==> config.mk <==
export PLATFORM = ihp-sg13g2
export DESIGN_NAME = tile_map
export DESIGN_NICKNAME = d
export VERILOG_FILES = /design/src/rtl/tile_map.sv
export SDC_FILE = /design/constraint.sdc
export NUM_CORES = 1
export LEC_CHECK = 0
export ABC_AREA = 0
export ABC_CLOCK_PERIOD_IN_PS = 4750
export CAP_MARGIN = 20
export CORE_AREA = 18 18 185 188
export DETAILED_ROUTE_END_ITERATION = 12
export DIE_AREA = 0 0 203 206
export DONT_BUFFER_PORTS = 1
export PLACE_DENSITY = 0.83
export SLEW_MARGIN = 15
export SYNTH_ARGS = -nofsm -noshare
export SYNTH_HDL_FRONTEND = slang
export SYNTH_SLANG_ARGS = --single-unit
export TNS_END_PERCENT = 10
==> constraint.sdc <==
create_clock -name clk -period 4.75 [get_ports clk]
set_input_delay 0.475 -clock clk [delete_from_list [all_inputs] [get_ports clk]]
set_output_delay 0.475 -clock clk [all_outputs]
set_load 0.05 [all_outputs]
==> src/rtl/tile_map.sv <==
// Tile map: a COLS x ROWS register array of tile types with a registered read
// port, a host write port, and an FSM that bulk-loads a level from an external ROM.
module tile_map #(
   parameter int COLS = 8,
   parameter int ROWS = 6,
   parameter int TW = 2,
   parameter int LEVELS = 4,
   parameter logic [TW-1:0] GOAL_TYPE = 2'b10,
   localparam int N = COLS * ROWS,
   localparam int XW = (COLS > 1) ? $clog2(COLS) : 1,
   localparam int YW = (ROWS > 1) ? $clog2(ROWS) : 1,
   localparam int AW = (LEVELS * N > 1) ? $clog2(LEVELS * N) : 1,
   localparam int CW = $clog2(N + 1),
   localparam int LW = (LEVELS > 1) ? $clog2(LEVELS) : 1
) (
   input  logic          clk,
   input  logic          reset,
   input  logic          load_req,
   input  logic [LW-1:0] level_sel,
   output logic [AW-1:0] rom_addr,
   input  logic [TW-1:0] rom_data,
   input  logic [XW-1:0] Xnum,
   input  logic [YW-1:0] Ynum,
   output logic [TW-1:0] Tile_Type,
   input  logic          wr_en,
   input  logic [XW-1:0] wr_x,
   input  logic [YW-1:0] wr_y,
   input  logic [TW-1:0] wr_type,
   output logic          busy,
   output logic          load_done,
   output logic [CW-1:0] goal_count,
   output logic          all_clear,
   output logic [1:0]    fsm_state
);

   localparam int IW = (N > 1) ? $clog2(N) : 1;

   typedef enum logic [1:0] {IDLE, FETCH, LAST, DONE} state_t;

   state_t        state_q, state_d;
   logic [IW-1:0] index_q;
   logic [LW-1:0] level_q;
   logic [CW-1:0] goal_q;
   logic          loaded_q;
   logic [TW-1:0] tiles [N];

   logic          start;
   logic          load_wr;
   logic [IW-1:0] load_idx;
   logic          rd_ok;
   logic [IW-1:0] rd_idx;
   logic          wr_ok;
   logic [IW-1:0] wr_idx;
   logic [TW-1:0] old_type;

   always_comb begin
      state_d   = state_q;
      start     = 1'b0;
      busy      = 1'b0;
      load_done = 1'b0;
      rom_addr  = '0;
      case (state_q)
         IDLE: begin
            if (load_req) begin
               start   = 1'b1;
               state_d = FETCH;
            end
         end
         FETCH: begin
            busy     = 1'b1;
            rom_addr = AW'(32'(level_q) * N + 32'(index_q));
            if (index_q == IW'(N - 1)) state_d = LAST;
         end
         LAST: begin
            busy    = 1'b1;
            state_d = DONE;
         end
         DONE: begin
            load_done = 1'b1;
            state_d   = IDLE;
         end
         default: state_d = IDLE;
      endcase
   end

   // ROM data lags its address by one cycle, so each FETCH cycle stores the
   // previous index; LAST drains the final tile.
   always_comb begin
      load_wr  = (state_q == FETCH && index_q != '0) || (state_q == LAST);
      load_idx = (state_q == LAST) ? IW'(N - 1) : index_q - IW'(1);
      rd_ok    = (32'(Xnum) < COLS) && (32'(Ynum) < ROWS);
      rd_idx   = IW'(32'(Ynum) * COLS + 32'(Xnum));
      wr_idx   = IW'(32'(wr_y) * COLS + 32'(wr_x));
      wr_ok    = wr_en && (state_q == IDLE) && !load_req &&
                 (32'(wr_x) < COLS) && (32'(wr_y) < ROWS);
      old_type = wr_ok ? tiles[wr_idx] : '0;
   end

   always_ff @(posedge clk) begin
      if (reset) begin
         state_q   <= IDLE;
         index_q   <= '0;
         level_q   <= '0;
         goal_q    <= '0;
         loaded_q  <= 1'b0;
         Tile_Type <= '0;
         for (int i = 0; i < N; i++) tiles[i] <= '0;
      end else begin
         state_q   <= state_d;
         Tile_Type <= rd_ok ? tiles[rd_idx] : '0;
         if (start) begin
            level_q <= level_sel;
            index_q <= '0;
            goal_q  <= '0;
         end
         if (state_q == FETCH)
            index_q <= (index_q == IW'(N - 1)) ? '0 : index_q + IW'(1);
         if (load_wr) begin
            tiles[load_idx] <= rom_data;
            if (rom_data == GOAL_TYPE) goal_q <= goal_q + CW'(1);
         end
         // Host writes only happen in IDLE, so they never race a load update.
         if (wr_ok) begin
            tiles[wr_idx] <= wr_type;
            if (old_type != GOAL_TYPE && wr_type == GOAL_TYPE)
               goal_q <= goal_q + CW'(1);
            else if (old_type == GOAL_TYPE && wr_type != GOAL_TYPE)
               goal_q <= goal_q - CW'(1);
         end
         if (state_q == DONE) loaded_q <= 1'b1;
      end
   end

   assign goal_count = goal_q;
   assign all_clear  = (goal_q == '0) && !busy && loaded_q;
   assign fsm_state  = state_q;

endmodule

==> results of run 1 <==
## per-stage QoR
stage | cell area (µm²) | worst slack, ns | utilization (%) | total power [W] | hold WS [ns]
floorplan | 17490 | 2.814 | - | 0.001916 | 0.2819
global placement | 17010 | 2.234 | 61.40 | 0.001924 | 0.3062
detailed placement | 17010 | 2.188 | 61.40 | 0.001927 | 0.3037
CTS | 18590 | 2.204 | 67.12 | 0.003374 | 0.1752
global route | 18590 | 1.942 | 67.12 | 0.003458 | 0.1905
finish | 18590 | 2.151 | 67.12 | 0.003369 | 0.2182
## sequential cells by signal (all words and copies together), names as in the netlist
signal and cells:
index_q 6, goal_count 6, fsm_state 2, tiles 126, Tile_Type 2, loaded_q 1, level_q 2
## cell families (layout without fill, tap and decap cells)
group / count (synthesis) / in the layout
AOI/OAI and AO/OA: 98 / 98
xor gates and xnor gates: 12 / 12
buffers and inverters: 95 / 112
DFF: 145 / 145
muxes: 167 / 167
other: 1 / 145
and+or+nand+nor: 390 / 390
## cell usage after synthesis (all sizes together) (2+ instances only)
cell and number:
xor2 3, and2 29, nor2b 133, mux2 133
and3 2, or3 3, a21o 5, dfrbpq 145
o21ai 36, inv 17, nor3 20, buf 78
mux4 34, a21oi 20, nand3b 7, a221oi 21
or2 14, nand2b 57, nor2 54, nand4 2
nor4 3, nand3 9, xnor2 9, or4 2
nand2 54, a22oi 16
## worst paths after layout
check               start           end  slack, ns  cells past startpoint
min reg2reg  tiles[56][1]  tiles[56][1]       0.31                      1
max reg2reg  fsm_state[0]  tiles[26][1]       2.15                      8
max          fsm_state[0]  tiles[26][1]       2.15                      8
min          level_sel[0]    level_q[0]       0.22                      2
## area by class of cell
cell class | count | area share (%)
Clock buffer | 49 | 8.089
Clock inverter | 15 | 0.4391
Inverter | 17 | 0.5074
Multi-Input combinational cell | 667 | 45.89
Sequential cell | 145 | 38.20
Tie cell | 145 | 5.660
Timing Repair Buffer | 31 | 1.210
## routing by layer
layer / global-route usage (%) / vias to the layer above / routed length [µm]
Metal5: 0 / - / 65
Metal4: 0.05398 / 9 / 1147
Metal3: 15.53 / 194 / 13700
Metal2: 26.50 / 3136 / 16490
Metal1: - / 3450 / -
## worst reg2reg max path, stage delays in order, from the launching register on
cell and delay [ns]:
dfrbpq_1 0.34, nor2_2 0.12, nand4_1 0.38, nand2b_1 0.27, o21ai_1 0.43, nand2_1 0.28, nor2_2 0.31, nand2b_1 0.18
mux2_1 0.16
## power by group through the flow
stage          clock [W]  combinational (W)  sequential (W)
6_report         0.00145           0.000197         0.00172
5_1_grt          0.00152           0.000214         0.00172
4_1_cts          0.00146           0.000194         0.00172
3_5_place_dp           0           0.000192         0.00174
3_3_place_gp           0           0.000189         0.00173
2_1_floorplan          0           0.000187         0.00173
==> flow_metrics.env, run 1 <==
export IMPL_first_iter_violations=413
export IMPL_cts_setup_buffers=0
export IMPL_synth_ff_type="dfrbpq_1"
export IMPL_crit_arrival_ns=2.85
export IMPL_cts_sinks=145
export IMPL_grt_ovfl_total=0
export IMPL_yosysUniqueCellTypes=39
export IMPL_synth_area_top_cells="dfrbpq_1, mux2_1, mux4_1, nor2b_1, nand2b_1"
export IMPL_final_setup_skew_ns=0.005755
export IMPL_grt_pass1_vias=6887
export IMPL_synth_comb_area_leader="multiplexers"
export IMPL_fin_crit_ns=2.599
export IMPL_hold_violations=0
export IMPL_multi_input_area_mm2=0.008533
export IMPL_synthXorXnorAreaFrac_pct=1.060
export IMPL_synth_compound_area_share_pct=6.387
export IMPL_synth_seq_cells=145
export IMPL_initial_core_util_pct=59.35
export IMPL_critical_path_top_delay_family="simple AND/OR/NAND/NOR gates"
export IMPL_finalMaxSlewViolations=0
export IMPL_antenna_found_initial=0
export IMPL_drtPass1Iterations=5
export IMPL_dp_cells=1005
export IMPL_cts_root_buffer="buf_8"
export IMPL_timing_setup_tns_ns=0
export IMPL_coreArea_mm2=0.02770
export IMPL_clock_latency_ns=0.37
export IMPL_die_h_um=206
export IMPL_post_cts_resize_count=0
export IMPL_path_cells="nor2_2 -> nand4_1 -> nand2b_1 -> o21ai_1 -> nand2_1 -> nor2_2 -> nand2b_1 -> mux2_1"
export IMPL_cp_slowest_stage_delay_ns=0.43
export IMPL_syn_avg_cell_area_um2=18.11
export IMPL_fillCellCount=1276
export IMPL_fp_row_count=44
export IMPL_antenna_left=0
export IMPL_final_period_utilization_pct=54.71
export IMPL_cts_tree="built"
export IMPL_die_area_mm2=0.04182
export IMPL_p_sw_w=0.0005707
export IMPL_powerDensity_mw_per_mm2=181.2
export IMPL_diodes=0
export IMPL_crit_path_max_fanout=8
export IMPL_wl_per_cell_um=29.37
export IMPL_yosys_area_share_simple_pct=21.90
export IMPL_area_delta_synth_final_pct=13.10
export IMPL_cts_hold_buf=0
export IMPL_p_sw_share_pct=16.94
export IMPL_tightest_slew_ns=0.7101
export IMPL_combPwrFrac_pct=5.9
export IMPL_min_path_type="in2reg"
export IMPL_grt_max_degree=119
export IMPL_syn_cell_area_mm2=0.01644
export IMPL_endpoint_kind="flop"
export IMPL_clock_fmax_mhz=384.8
export IMPL_relSlewSlack_pct=71.68
export IMPL_synthMuxAreaShare_pct=22.56
export IMPL_cp_data_required_time_ns=5.00
export IMPL_nets=1078
export IMPL_setup_viol=0
export IMPL_path_buf_inv=0
export IMPL_regArea_mm2=0.007103
export IMPL_leakage_nw=683.0
export IMPL_cts_buffer_depth=3
export IMPL_ir_drop_mv=2.291
export IMPL_seqPwrFrac_pct=51.1
export IMPL_ys_warn_count=2
export IMPL_drcViolationCount=0
export IMPL_wl_mm=31.40
export IMPL_taps=0
export IMPL_drv_fanout=1
export IMPL_top_level_ports=43
export IMPL_netlist_instances=908
export IMPL_numPortBuffers=0
export IMPL_numCtsBuffers=49
export IMPL_yosysTopAreaCell="dfrbpq_1"
export IMPL_grt_pass1_wl_mm=48.55
export IMPL_clock_power_share_pct=43.0
export IMPL_rsz0062_at_grt="false"
export IMPL_htreeDepth=5
export IMPL_synth_top_area_share_pct=43.21
export IMPL_max_cap_violations=0
export IMPL_violations="max-fanout violations"
export IMPL_p_int_w=0.002797
export IMPL_clkTransAtPathRegs_ns=0.03
export IMPL_hpwlAfterDp_mm=21.97
export IMPL_grt_usage_pct=10.18
export IMPL_via_per_inst=6.351
export IMPL_gp_congestion=0.5058
export IMPL_dieWidth_um=203
export IMPL_worstSetupPathType="reg2reg"
export IMPL_status="complete, but fails checks"
export IMPL_final_cell_mix="dfrbpq_1, tiehi, mux2_1"
export IMPL_crit_slowest_cell="o21ai_1"
export IMPL_drive_above_1_share_pct=8.793
export IMPL_fin_cells=1069
export IMPL_seq_area_frac_synth_pct=43.21
export IMPL_startpoint_type="flop"
export IMPL_vias=6789
(Power assumes the default switching activity.)
==> inputs of run 2 (changes only) <==
--- a/config.mk
+++ b/config.mk
@@ -6,7 +6,7 @@
 export NUM_CORES = 1
 export LEC_CHECK = 0
 export ABC_AREA = 0
-export ABC_CLOCK_PERIOD_IN_PS = 4750
+export ABC_CLOCK_PERIOD_IN_PS = 2700
 export CAP_MARGIN = 20
 export CORE_AREA = 18 18 185 188
 export DETAILED_ROUTE_END_ITERATION = 12
==> constraint.sdc (replaced) <==
create_clock -name clk -period 2.7 [get_ports clk]
set_input_delay 0.27 -clock clk [delete_from_list [all_inputs] [get_ports clk]]
set_output_delay 0.27 -clock clk [all_outputs]
set_load 0.05 [all_outputs]
==> run 2 against run 1 <==
- the flow still finishes with violations (max-fanout violations)
- sequential share of layout area decreased by 0.20 points
- critical path depth increased by 1
- design area increased by 0.54%
- die area unchanged
- worst setup slack got worse by 1.7 ns
- combinational power increased by 80%
- worst hold slack got worse by 0.22 ns
- final cell count increased by 1.0%
- fmax increased by 16%
- clock-buffer cell count unchanged
- critical endpoint is now tiles[30][1]
==> flow_metrics.env, run 2 (synthesized netlist as in run 1, its figures left out) <==
export IMPL_timing_setup_tns_ns=0
export IMPL_regArea_mm2=0.007103
export IMPL_cts_setup_buffers=0
export IMPL_leakage_nw=688.0
export IMPL_multi_input_area_mm2=0.008533
export IMPL_crit_arrival_ns=2.50
export IMPL_top_register="tiles"
export IMPL_setup_viol=0
export IMPL_taps=0
export IMPL_fin_cells=1080
export IMPL_dieWidth_um=203
export IMPL_numPortBuffers=0
export IMPL_seqPwrFrac_pct=50.9
export IMPL_cts_root_buffer="buf_8"
export IMPL_final_setup_skew_ns=0.01052
export IMPL_initial_core_util_pct=59.35
export IMPL_die_area_mm2=0.04182
export IMPL_startpoint_type="flop"
export IMPL_hp_start="reset"
export IMPL_nets=1089
export IMPL_post_cts_resize_count=0
export IMPL_drtPass1Iterations=5
export IMPL_max_cap_violations=0
export IMPL_htreeDepth=5
export IMPL_cp_data_required_time_ns=2.96
export IMPL_gp_congestion=0.4989
export IMPL_first_iter_violations=448
export IMPL_grt_ovfl_total=0
export IMPL_clock_fmax_mhz=447.0
export IMPL_coreArea_mm2=0.02770
export IMPL_p_sw_w=0.001021
export IMPL_die_h_um=206
export IMPL_status="complete, but fails checks"
export IMPL_cts_buffer_depth=3
export IMPL_vias=6895
export IMPL_final_period_utilization_pct=82.86
export IMPL_drive_above_1_share_pct=8.796
export IMPL_powerDensity_mw_per_mm2=318.1
export IMPL_rr_startpoint="fsm_state[1]"
export IMPL_via_per_inst=6.384
export IMPL_combPwrFrac_pct=6.0
export IMPL_antenna_found_initial=0
export IMPL_ir_drop_mv=3.685
export IMPL_fillCellCount=1229
export IMPL_endpoint_kind="flop"
export IMPL_drv_fanout=1
export IMPL_grt_pass1_vias=6877
export IMPL_drcViolationCount=0
export IMPL_wl_per_cell_um=29.81
export IMPL_area_delta_synth_final_pct=13.71
export IMPL_fin_crit_ns=2.237
export IMPL_violations="max-fanout violations"
export IMPL_min_path_type="in2reg"
export IMPL_clock_latency_ns=0.38
export IMPL_final_cell_mix="dfrbpq_1, tiehi, mux2_1"
export IMPL_cts_hold_buf=2
export IMPL_dp_cells=1014
export IMPL_antenna_left=0
export IMPL_relSlewSlack_pct=72.14
export IMPL_wl_mm=32.19
export IMPL_cts_sinks=145
export IMPL_numCtsBuffers=49
export IMPL_grt_usage_pct=10.45
export IMPL_worstSetupPathType="reg2reg"
export IMPL_fp_row_count=44
export IMPL_top_level_ports=43
export IMPL_clkTransAtPathRegs_ns=0.03
export IMPL_p_sw_share_pct=17.17
export IMPL_rsz0062_at_grt="false"
export IMPL_diodes=0
export IMPL_largest_register_ff_count=126
export IMPL_clock_power_share_pct=43.1
export IMPL_finalMaxSlewViolations=0
export IMPL_hpwlAfterDp_mm=22.11
export IMPL_cp_startpoint="fsm_state[1]"
export IMPL_grt_pass1_wl_mm=49.31
export IMPL_grt_max_degree=119
export IMPL_tightest_slew_ns=0.6985
export IMPL_hold_violations=0
export IMPL_cts_tree="built"
export IMPL_p_int_w=0.004925
export IMPL_crit_path_max_fanout=8
## run 2: cell types whose count changed in the layout (fill, tap and decap cells not counted)
cell	before	now
buf_2	0	1
dlygate4sd3_1	0	2
buf_1	31	39
## run 2: per-layer routing
metal / routed length (µm) / vias up / share of wire [%] / GRT usage [%]
Metal1: - / 3482 / - / -
Metal2: 16350 / 3166 / 51 / 26.86
Metal3: 14340 / 245 / 45 / 16.20
Metal4: 1494 / 2 / 4.6 / 0.06477
Metal5: 7 / - / 0.022 / 0
## run 2: path summary, 6_finish.rpt
| path | end | slack [ns] | depth (start not counted) |
|---|---|---|---|
| worst max register to register | tiles[30][1] | 0.46 | 9 |
| worst max-delay path | tiles[30][1] | 0.46 | 9 |
| worst min register to register | tiles[48][0] | 0.31 | 1 |
| worst min-delay path | goal_count[1] | 0.003 | 1 |
## run 2: critical path, stage by stage, from the launching register on
cell      delay (ns)
dfrbpq_1        0.18
nor2_2          0.08
nand4_1         0.13
buf_1           0.17
nand2b_1        0.21
o21ai_1         0.38
nand2_1         0.20
nor2_2          0.30
nand2b_1        0.27
mux2_1          0.18
## run 2: cell type report
cell class / instances / area share [%]
inverters: 17 / 0.5047
multi-input cells: 667 / 45.65
clock inverters: 15 / 0.4368
tie cells: 145 / 5.629
flip-flops and latches: 145 / 38.00
clock buffers: 49 / 8.046
repair buffers: 42 / 1.737
## run 2: power by group through the flow
stage                     Clock (W)  Sequential [W]  Combinational [W]
final                       0.00257         0.00303           0.000355
after global routing        0.00268         0.00303           0.000385
after detailed placement          0         0.00305           0.000344
after CTS                   0.00257         0.00303           0.000349
after floorplan                   0         0.00304           0.000328
after global placement            0         0.00305           0.000338
## run 2: per-stage QoR
step	power (W)	utilization, %	hold WS, ns	setup WS, ns	instance area (µm²)
2_1_floorplan	0.003370	-	0.2819	0.8931	17490
3_3_place_gp	0.003387	61.64	0.3071	0.5187	17080
5_1_grt	0.006097	67.48	0.07648	0.3543	18690
3_5_place_dp	0.003395	61.64	0.3090	0.4951	17080
4_1_cts	0.005949	67.48	0.05828	0.5424	18690
6_report	0.005947	67.48	0.002886	0.4627	18690
==> inputs of run 3 (changes only) <==
--- a/config.mk
+++ b/config.mk
@@ -5,12 +5,12 @@
 export SDC_FILE = /design/constraint.sdc
 export NUM_CORES = 1
 export LEC_CHECK = 0
-export ABC_AREA = 0
-export ABC_CLOCK_PERIOD_IN_PS = 2700
+export ABC_AREA = 1
+export ABC_CLOCK_PERIOD_IN_PS = 2300
 export CAP_MARGIN = 20
-export CORE_AREA = 18 18 185 188
+export CORE_AREA = 18 18 182 185
 export DETAILED_ROUTE_END_ITERATION = 12
-export DIE_AREA = 0 0 203 206
+export DIE_AREA = 0 0 200 203
 export DONT_BUFFER_PORTS = 1
 export PLACE_DENSITY = 0.83
 export SLEW_MARGIN = 15
==> constraint.sdc (replaced) <==
create_clock -name clk -period 2.3 [get_ports clk]
set_input_delay 0.23 -clock clk [delete_from_list [all_inputs] [get_ports clk]]
set_output_delay 0.23 -clock clk [all_outputs]
set_load 0.05 [all_outputs]
==> run 3 against run 2 <==
- the flow still finishes with violations (max-fanout violations)
- fmax rose by 8.0%
- global-route usage grew 0.95 points
- first-iteration DRC count increased by 74%
- utilization grew 1.5 points
- routed wire length grew 7.4%
- worst setup slack worse by 0.24 ns
- total power up 21%
- final cell count is 25% higher
==> flow_metrics.env, run 3 <==
export IMPL_fin_hold_ws_ns=0.03032
export IMPL_syn_cell_area_mm2=0.01585
export IMPL_seq_area_frac_synth_pct=44.83
export IMPL_critical_path_top_delay_family="buffers and inverters"
export IMPL_top_register="tiles"
export IMPL_synth_seq_cells=145
export IMPL_htreeDepth=5
export IMPL_wl_per_cell_um=25.60
export IMPL_setup_viol=0
export IMPL_rsz0062_at_grt="false"
export IMPL_synth_common_cells="o21ai_1, nand3_1, dfrbpq_1"
export IMPL_fp_row_count=43
export IMPL_cts_root_buffer="buf_8"
export IMPL_top_level_ports=43
export IMPL_die_area_mm2=0.04060
export IMPL_clock_latency_ns=0.38
export IMPL_cts_sinks=145
export IMPL_yosysTopAreaCell="dfrbpq_1"
export IMPL_final_common_cell="o21ai_1"
export IMPL_via_per_inst=6.256
export IMPL_worstSetupPathType="reg2reg"
export IMPL_numPortBuffers=0
export IMPL_vias=8445
export IMPL_cp_data_required_time_ns=2.54
export IMPL_fin_crit_ns=2.072
export IMPL_dieWidth_um=200
export IMPL_die_h_um=203
export IMPL_antenna_left=0
export IMPL_crit_path_max_fanout=8
export IMPL_numCtsBuffers=49
export IMPL_cts_tree="built"
export IMPL_ys_warn_count=2
export IMPL_coreArea_mm2=0.02660
export IMPL_cts_buffer_depth=3
export IMPL_synth_area_top_cells="dfrbpq_1, o21ai_1, nand3_1, nand2_1, nand2_2"
export IMPL_leakage_nw=608.9
export IMPL_synth_ff_type="dfrbpq_1"
export IMPL_yosysUniqueCellTypes=33
export IMPL_ir_drop_mv=17.56
export IMPL_hpwlAfterDp_mm=24.57
export IMPL_final_period_utilization_pct=90.10
export IMPL_cts_setup_buffers=0
export IMPL_powerDensity_mw_per_mm2=391.1
export IMPL_first_iter_violations=779
export IMPL_grt_pass1_wl_mm=53.67
export IMPL_max_cap_violations=0
export IMPL_path_cells="nor3_2 -> nand3_1 -> nor2_2 -> buf_1 -> nor2_1 -> a21oi_1 -> buf_4 -> buf_1 -> o21ai_1"
export IMPL_hold_violations=0
export IMPL_syn_avg_cell_area_um2=13.86
export IMPL_grt_pass1_vias=8000
export IMPL_relSlewSlack_pct=78.23
export IMPL_status="complete, but fails checks"
export IMPL_tightest_slew_ns=0.5458
export IMPL_taps=0
export IMPL_final_cell_mix="o21ai_1, nand3_1, dfrbpq_1, tiehi, nand2_1"
export IMPL_yosysMostFrequentCell="o21ai_1"
export IMPL_cp_slowest_stage_delay_ns=0.39
export IMPL_startpoint_type="flop"
export IMPL_drive_above_1_share_pct=11.93
export IMPL_diodes=0
export IMPL_largest_register_ff_count=126
export IMPL_drv_fanout=1
export IMPL_grt_max_degree=56
export IMPL_crit_arrival_ns=2.31
export IMPL_violations="max-fanout violations"
export IMPL_area_delta_synth_final_pct=15.80
export IMPL_min_path_type="in2reg"
export IMPL_final_setup_skew_ns=0.01473
export IMPL_synth_top_area_share_pct=44.83
export IMPL_wl_mm=34.56
export IMPL_gp_congestion=0.4908
export IMPL_endpoint_kind="flop"
export IMPL_finalMaxSlewViolations=0
export IMPL_cpMostUsedCell="buf_1"
export IMPL_clock_fmax_mhz=482.5
export IMPL_drcViolationCount=0
export IMPL_initial_core_util_pct=59.56
export IMPL_grt_ovfl_total=0
export IMPL_timing_setup_tns_ns=0
export IMPL_clkTransAtPathRegs_ns=0.03
export IMPL_crit_slowest_cell="a21oi_1"
export IMPL_antenna_found_initial=0
export IMPL_path_buf_inv=3
export IMPL_grt_usage_pct=11.40
export IMPL_nets=1359
export IMPL_drtPass1Iterations=5
export IMPL_netlist_instances=1143
==> run 3: layout make-up <==
cell class | instances | area [µm²]
repair buffers | 67 | 560.7
flip-flops and latches | 145 | 7103
multi-input cells | 825 | 7466
clock inverters | 15 | 81.65
tie cells | 145 | 1052
fillers | 1325 | 8256
clock buffers | 49 | 1504
inverters | 104 | 580.6
==> run 3: path summary, 6_finish.rpt <==
path	startpoint	endpoint	slack [ns]	depth (start not counted)
worst max register to register	fsm_state[1]	tiles[16][1]	0.23	9
worst max-delay path	fsm_state[1]	tiles[16][1]	0.23	9
worst min-delay path	level_sel[1]	level_q[1]	0.03	2
worst min register to register	tiles[57][1]	tiles[57][1]	0.29	2
==> run 3: logic make-up after synthesis <==
logic type	after synthesis	synth area share, %
multiplexers	1	0.1145
AND/OR/NAND/NOR	527	29.33
AO/OA/AOI/OAI	288	16.85
other	1	0.04580
XOR/XNOR	9	0.8245
buffers and inverters	172	8.004
flip-flops	145	44.83
==> run 3: where the power goes <==
part | switching [W] | internal (W)
clock | 0.000930 | 0.00208
combinational | 0.000397 | 0.000160
sequential | 0.0000480 | 0.00356
total | 0.00138 | 0.00580
==> run 3: metal layers <==
metal	up-vias	wire length (µm)	GRT usage, %
Metal1	4197	-	-
Metal2	3804	16950	28.07
Metal5	-	75	0
Metal3	433	14990	18.14
Metal4	11	2541	0.3299
==> run 3: per-stage QoR <==
| step | utilization [%] | setup WS, ns | power [W] | area (µm²) | cells |
|---|---|---|---|---|---|
| 6_report | 68.97 | 0.2276 | 0.007176 | 18350 | 1350 |
| 5_1_grt | 68.97 | 0.06359 | 0.007370 | 18350 | 1350 |
| 4_1_cts | 68.94 | 0.2252 | 0.007165 | 18340 | 1349 |
| 3_5_place_dp | 62.86 | 0.2176 | 0.004170 | 16720 | 1283 |
| 3_3_place_gp | 62.86 | 0.2978 | 0.004160 | 16720 | 1283 |
| 2_1_floorplan | - | 0.5079 | 0.004061 | 16890 | 1287 |
==> run 3: what timing repair did <==
action / in CTS / in global routing
hold buffers: 2 / 0
hold endpoints to repair: 11 / 0
resized for setup: 0 / 0
setup endpoints to repair: 0 / 0
==> run 3: worst reg2reg max path, stage delays in order, from the launching register on <==
cell and delay, ns:
dfrbpq_1 0.19, nor3_2 0.10, nand3_1 0.16, nor2_2 0.20
buf_1 0.22, nor2_1 0.08, a21oi_1 0.39, buf_4 0.27
buf_1 0.21, o21ai_1 0.12
